<file path="config.mk">
export PLATFORM = asap7
export DESIGN_NAME = vga_timing_gen
export DESIGN_NICKNAME = d
export VERILOG_FILES = /design/src/rtl/vga_timing_gen.sv
export SDC_FILE = /design/constraint.sdc
export NUM_CORES = 1
export LEC_CHECK = 0
export BUFFER_PORTS_ARGS = -buffer_cell BUFx2_ASAP7_75t_R
export CORE_MARGIN = 2
export CORE_UTILIZATION = 40
export CORNER = BC
export CTS_BUF_LIST = BUFx8_ASAP7_75t_R BUFx16f_ASAP7_75t_R
export DETAILED_ROUTE_END_ITERATION = 6
export HOLD_SLACK_MARGIN = 2.0
export PLACE_DENSITY = 0.71
export SLEW_MARGIN = 25
export SYNTH_ARGS = -nofsm -noshare
export SYNTH_HDL_FRONTEND = slang
export SYNTH_SLANG_ARGS = --single-unit
</file>
<file path="constraint.sdc">
# times in ps, capacitances in fF
create_clock -name clk -period 410 [get_ports clk]
set_input_delay 102.5 -clock clk [delete_from_list [all_inputs] [get_ports clk]]
set_output_delay 102.5 -clock clk [all_outputs]
set_load 5 [all_outputs]
</file>
<file path="src/rtl/vga_timing_gen.sv">
// vga_timing_gen -- VGA horizontal and vertical timing generator.
//
// A pixel/line counter pair that advances once per pixel tick (pix_en)
// and produces sync, blanking and end-of-line/end-of-frame strobes.
//
// Ports:
//   clk       in   system clock; all state changes on its rising edge
//   rst       in   synchronous active-high reset (has priority over pix_en)
//   pix_en    in   pixel tick; counters advance only when this is 1
//   hcount    out  current pixel column  [CW-1:0]
//   vcount    out  current line          [CW-1:0]
//   hsync     out  horizontal sync, active level set by HS_POL
//   vsync     out  vertical sync, active level set by VS_POL
//   video_on  out  1 while (hcount, vcount) is inside the visible area
//   line_end  out  one-tick strobe on the last pixel of every line
//   frame_end out  one-tick strobe on the last pixel of every frame
module vga_timing_gen #(
    parameter int H_ACTIVE = 640,
    parameter int H_FP     = 16,
    parameter int H_SYNC   = 96,
    parameter int H_BP     = 48,
    parameter int V_ACTIVE = 480,
    parameter int V_FP     = 10,
    parameter int V_SYNC   = 2,
    parameter int V_BP     = 33,
    parameter int HS_POL   = 0,
    parameter int VS_POL   = 0,
    parameter int CW       = 10
) (
    input  logic          clk,
    input  logic          rst,
    input  logic          pix_en,
    output logic [CW-1:0] hcount,
    output logic [CW-1:0] vcount,
    output logic          hsync,
    output logic          vsync,
    output logic          video_on,
    output logic          line_end,
    output logic          frame_end
);

    localparam int H_TOTAL   = H_ACTIVE + H_FP + H_SYNC + H_BP;
    localparam int V_TOTAL   = V_ACTIVE + V_FP + V_SYNC + V_BP;
    localparam int MAX_TOTAL = (H_TOTAL > V_TOTAL) ? H_TOTAL : V_TOTAL;

    // The counters must be able to hold every position up to TOTAL-1.
    generate
        if ((64'd1 << CW) < 64'(MAX_TOTAL)) begin : g_cw_too_small
            $error("vga_timing_gen: CW=%0d cannot hold a count of %0d", CW, MAX_TOTAL);
        end
    endgenerate

    // All boundaries pre-sized to CW bits so every comparison is same-width.
    localparam logic [CW-1:0] ONE      = CW'(1);
    localparam logic [CW-1:0] H_LAST   = CW'(H_TOTAL - 1);
    localparam logic [CW-1:0] V_LAST   = CW'(V_TOTAL - 1);
    localparam logic [CW-1:0] H_VIS    = CW'(H_ACTIVE);
    localparam logic [CW-1:0] V_VIS    = CW'(V_ACTIVE);
    localparam logic [CW-1:0] HS_FIRST = CW'(H_ACTIVE + H_FP);
    localparam logic [CW-1:0] HS_LAST  = CW'(H_ACTIVE + H_FP + H_SYNC - 1);
    localparam logic [CW-1:0] VS_FIRST = CW'(V_ACTIVE + V_FP);
    localparam logic [CW-1:0] VS_LAST  = CW'(V_ACTIVE + V_FP + V_SYNC - 1);
    localparam logic          HS_ON    = (HS_POL != 0);
    localparam logic          VS_ON    = (VS_POL != 0);

    logic [CW-1:0] hcount_reg, hcount_next;
    logic [CW-1:0] vcount_reg, vcount_next;
    logic          hsync_reg, hsync_next;
    logic          vsync_reg, vsync_next;
    logic          video_on_reg, video_on_next;
    logic          h_wrap;
    logic          v_wrap;

    assign h_wrap = (hcount_reg == H_LAST);
    assign v_wrap = (vcount_reg == V_LAST);

    // Next-count logic. When pix_en is low the next values equal the
    // current ones, so the derived outputs below also hold.
    always_comb begin
        hcount_next = hcount_reg;
        vcount_next = vcount_reg;
        if (pix_en) begin
            if (h_wrap) begin
                hcount_next = '0;
                vcount_next = v_wrap ? '0 : (vcount_reg + ONE);
            end else begin
                hcount_next = hcount_reg + ONE;
            end
        end
    end

    // Sync and blanking are decoded from the next counts and registered,
    // so they change on the same edge as the counters (no lag, no glitches).
    always_comb begin
        hsync_next    = ((hcount_next >= HS_FIRST) && (hcount_next <= HS_LAST)) ? HS_ON : ~HS_ON;
        vsync_next    = ((vcount_next >= VS_FIRST) && (vcount_next <= VS_LAST)) ? VS_ON : ~VS_ON;
        video_on_next = (hcount_next < H_VIS) && (vcount_next < V_VIS);
    end

    always_ff @(posedge clk) begin
        if (rst) begin
            hcount_reg   <= '0;
            vcount_reg   <= '0;
            hsync_reg    <= ~HS_ON;
            vsync_reg    <= ~VS_ON;
            video_on_reg <= 1'b1;   // (0,0) is always a visible pixel
        end else begin
            hcount_reg   <= hcount_next;
            vcount_reg   <= vcount_next;
            hsync_reg    <= hsync_next;
            vsync_reg    <= vsync_next;
            video_on_reg <= video_on_next;
        end
    end

    assign hcount   = hcount_reg;
    assign vcount   = vcount_reg;
    assign hsync    = hsync_reg;
    assign vsync    = vsync_reg;
    assign video_on = video_on_reg;

    // Strobes are combinational so they last exactly one clk: they mark the
    // edge on which the counters will wrap, and are suppressed during reset.
    assign line_end  = pix_en & ~rst & h_wrap;
    assign frame_end = line_end & v_wrap;

endmodule
</file>
# After elaboration in Yosys (flattened, before gate mapping)
# Cells that the tools add are included.
# word_totals
in_bits	3
register_bits	23
output_inout_bits	25
word_cells	29
# classes
n_reduce_logical	3
n_lt_le_gt_ge	6
bitwise	4
n_addsub	2
n_eq_ne	2
n_mux	7
# op_table
operator	n
10-bit 2-to-1 mux	5
10-bit by 1-bit adder with 10-bit output (second input constant)	2
10-bit == test (second input constant)	2
10-bit >= comparator (second input constant)	1
10-bit by 9-bit >= comparator with 1-bit output (second input constant)	1
10-bit less-or-equal comparator (second input constant)	1
10-bit by 9-bit less-or-equal comparator with 1-bit output (second input constant)	1
10-bit < comparator (second input constant)	1
10-bit by 9-bit < comparator with 1-bit output (second input constant)	1
1-bit AND	3
1-bit logical AND	3
1-bit 2-to-1 mux	2
1-bit inverter	1

# Longest topological paths before layout
# logic_depth
ltp_word	7
mapped_depth	8
ltp_nobuf	6

# Worst setup path before layout
# OpenSTA, ideal clock, no wires.
# synth_timing
path_kind	input-to-output
start	input rst
end	output line_end
path_buffers	2
setup_slack_ps	110.2
cell_stages	4
t_required_ps	307.5
t_arrival_ps	197.3
path_cell_list	BUFx2 -> INVx1 -> BUFx2 -> AND3x1
# synth_between
elab_chain_cells	3
# synth_lines
item	line	text
from (decl)	31	input logic rst,
1-bit inverter	124	assign line_end = pix_en & ~rst & h_wrap;
1-bit AND (2 in a row)	124	
to (decl)	38	output logic line_end,
# No other way between the ends.

# Worst setup path in the final report
# layout_timing
start	input pix_en
end	output frame_end
# layout_between
elab_chain_cells	3
# layout_lines
item	line	text
from (decl)	32	input logic pix_en,
1-bit AND (2 in a row)	124	
1-bit AND	125	assign frame_end = line_end & v_wrap;
to (decl)	39	output logic frame_end
# No other way between the ends.

==> flow_metrics.tcl <==
set metrics [dict create \
    core_um2 43.4 \
    synthDistinctLibCells 26 \
    crit_path_end_kind "output port" \
    clkTransAtPathRegs_ps 12 \
    crit_path_frequent_cell "BUFx2" \
    syn_avg_cell_area_um2 0.120 \
    viasPerCell 6.21 \
    synthCells 154 \
    reg2reg_from "hcount[7]" \
    startpoint "pix_en" \
    ys_warn_count 1 \
    antenna_left 0 \
    area_delta_synth_final_pct 17.9 \
    vdd_drop_max_mv 1.58 \
    clock_latency_ps 34 \
    synth-seq-cells 23 \
    critPathKind "primary input to output port" \
    wl_per_cell_um 1.62 \
    rsz0062_at_grt "false" \
    finalMaxSlewViolations 0 \
    htree_levels 1 \
    clock.fmax_mhz 2990 \
    post_cts_resized 0 \
    hold_path_class "register to register" \
    floorplan.initialDensity_pct 42.6 \
    hold_buffers 0 \
    crit_required_ps 308 \
    yosysSeqAreaShare_pct 36.3 \
    grt_max_degree 14 \
    synth_top_area_share_pct 36.3 \
    drive_gt1_share_pct 28.1 \
    rows 24 \
    seq_area_um2 6.71 \
    rr_worst_depth 6 \
    cp_max_fo 7 \
    netlist_area_um2 18.5 \
    drcViolationCount 0 \
    io-pin-count 28 \
    hold_path_depth 2 \
    multiInputGateArea_um2 9.93 \
    report.final.hold_viol_count 0 \
    critical-path-max-stage-delay_ps 32 \
    p_total_mw 0.156 \
    hpwlAfterDp_um 293 \
    wl_um 367 \
    setup_viol 0 \
    root_buffer "BUFx8" \
    reg2reg_slack_ps 161 \
    dieArea_um2 117 \
    cts_made_buffers 3 \
    relSlewSlack_pct 73.9 \
    firstDrtPassIters 3 \
    synth_common_cells "INVx1, DFFHQNx1, AND3x1" \
    layout.nets 182 \
    ys_top_cells_by_area "DFFHQNx1, AND3x1, INVx1" \
    start_kind "primary input" \
    vias 1403 \
    finClkSkew_ps 1.27 \
    synth_top_cell_by_area "DFFHQNx1" \
    p_leak_nw 13.6 \
    tns_ps 0 \
    power.density_nw_per_um2 7170 \
    yosysMostFrequentCell "INVx1" \
    clockBufferDepth 2 \
    cp_cell_sequence "BUFx2 -> INVx1 -> NOR3x1 -> AND3x1 -> AND2x2 -> BUFx2" \
    layout_worst_path_cycle_share_pct 81.5 \
    grt.total_usage_pct 3.89 \
    synth_ff_type "DFFHQNx1" \
    worst_pin_slew_ps 83.6 \
    max_cap_viol_count 0 \
    syn-num-nets 157 \
    reg2reg_to "video_on" \
    setup.worst_path.end "frame_end" \
    diodes 0 \
    grt_pass1_vias 1276 \
    cts_sinks 23 \
    synthArstFlopShare_pct 0 \
    fillers 239 \
    drt_iter0_drc 46 \
    gp_congestion 0.486 \
    grt_pass1_wl_um 577 \
    cts_setup_buffers 0 \
    die_width_um 10.8 \
    portBuffers 27 \
    arrival_ps 232 \
    die_h_um 10.8 \
    crit_path_top_delay_cell "AND3x1" \
    cts_tree "built" \
    min_period_ps 334 \
    run_status "complete, no violations" \
    overflow 0 \
]
-- per-stage QoR --
stage / utilization [%] / setup slack, ps / hold slack [ps] / cells / area [um^2]
6_report: 50.2 / 75.9 / 52.7 / 226 / 21.8
5_1_grt: 50.2 / 74.5 / 55.1 / 226 / 21.8
4_1_cts: 50.2 / 78.3 / 53.0 / 226 / 21.8
3_5_place_dp: 48.9 / 78.8 / 52.4 / 222 / 21.2
3_3_place_gp: 48.9 / 80.8 / 52.0 / 222 / 21.2
2_1_floorplan: - / 110 / 50.1 / 154 / 18.5
-- layout make-up --
type	instances	share of cell area [%]
well taps	48	6.42
inverters	28	5.62
flip-flops and latches	23	30.8
repair buffers	27	9.03
clock inverters	1	0.201
multi-input cells	96	45.6
clock buffers	3	2.41
-- how the worst min path moves through the flow --
stage | start | to | slack (ps)
after floorplan | hcount[3] | hcount[3] | 50
after global placement | hcount[3] | hcount[3] | 52
after detailed placement | hcount[3] | hcount[3] | 52
after CTS | hcount[3] | hcount[3] | 53
after global routing | hcount[3] | hcount[3] | 55
final | hcount[3] | hcount[3] | 53
-- worst max-delay path, delay by kind of cell --
family / cells / cell delay [ps]
AND/OR/NAND/NOR: 3 / 76
buffers and inverters: 3 / 50
-- power by group --
| part | switching [mW] | internal, mW |
|---|---|---|
| Clock | 0.0279 | 0.0339 |
| Sequential | 0.000878 | 0.0856 |
| Combinational | 0.00495 | 0.00309 |
| Total | 0.0337 | 0.123 |
-- per-layer routing --
| metal | GRT usage [%] | wire length [um] |
|---|---|---|
| M2 | 7.83 | 132 |
| M3 | 8.27 | 188 |
| M4 | 1.03 | 30 |
| M5 | 1.64 | 16 |
| M6 | 0 | 0 |
| M7 | 0 | 0 |
-- layout by cell type, fill, tap and decap left out, drive strengths merged --
master  count
OR5         3
NAND2       7
AND3       16
XNOR2       8
AO32        1
NOR3        2
NAND3       2
OA21        1
BUF        30
AND2        5
AO21        6
OA211       1
OAI21       5
AND5        1
NOR2       11
AOI21       1
OR4         7
AND4        3
OR2         5
OR3        11
INV        29
DFFHQN     23
-- cell families (layout without fill, tap and decap cells) --
logic type	count (synthesis)	count (layout)	share of synthesized area (%)
AND/OR/NAND/NOR	73	73	38.2
buffers and inverters	35	59	10.0
flip-flops	23	23	36.3
AO/OA/AOI/OAI	15	15	8.44
XOR/XNOR	8	8	7.02
Note: power is estimated with default switching activity, not from simulation.
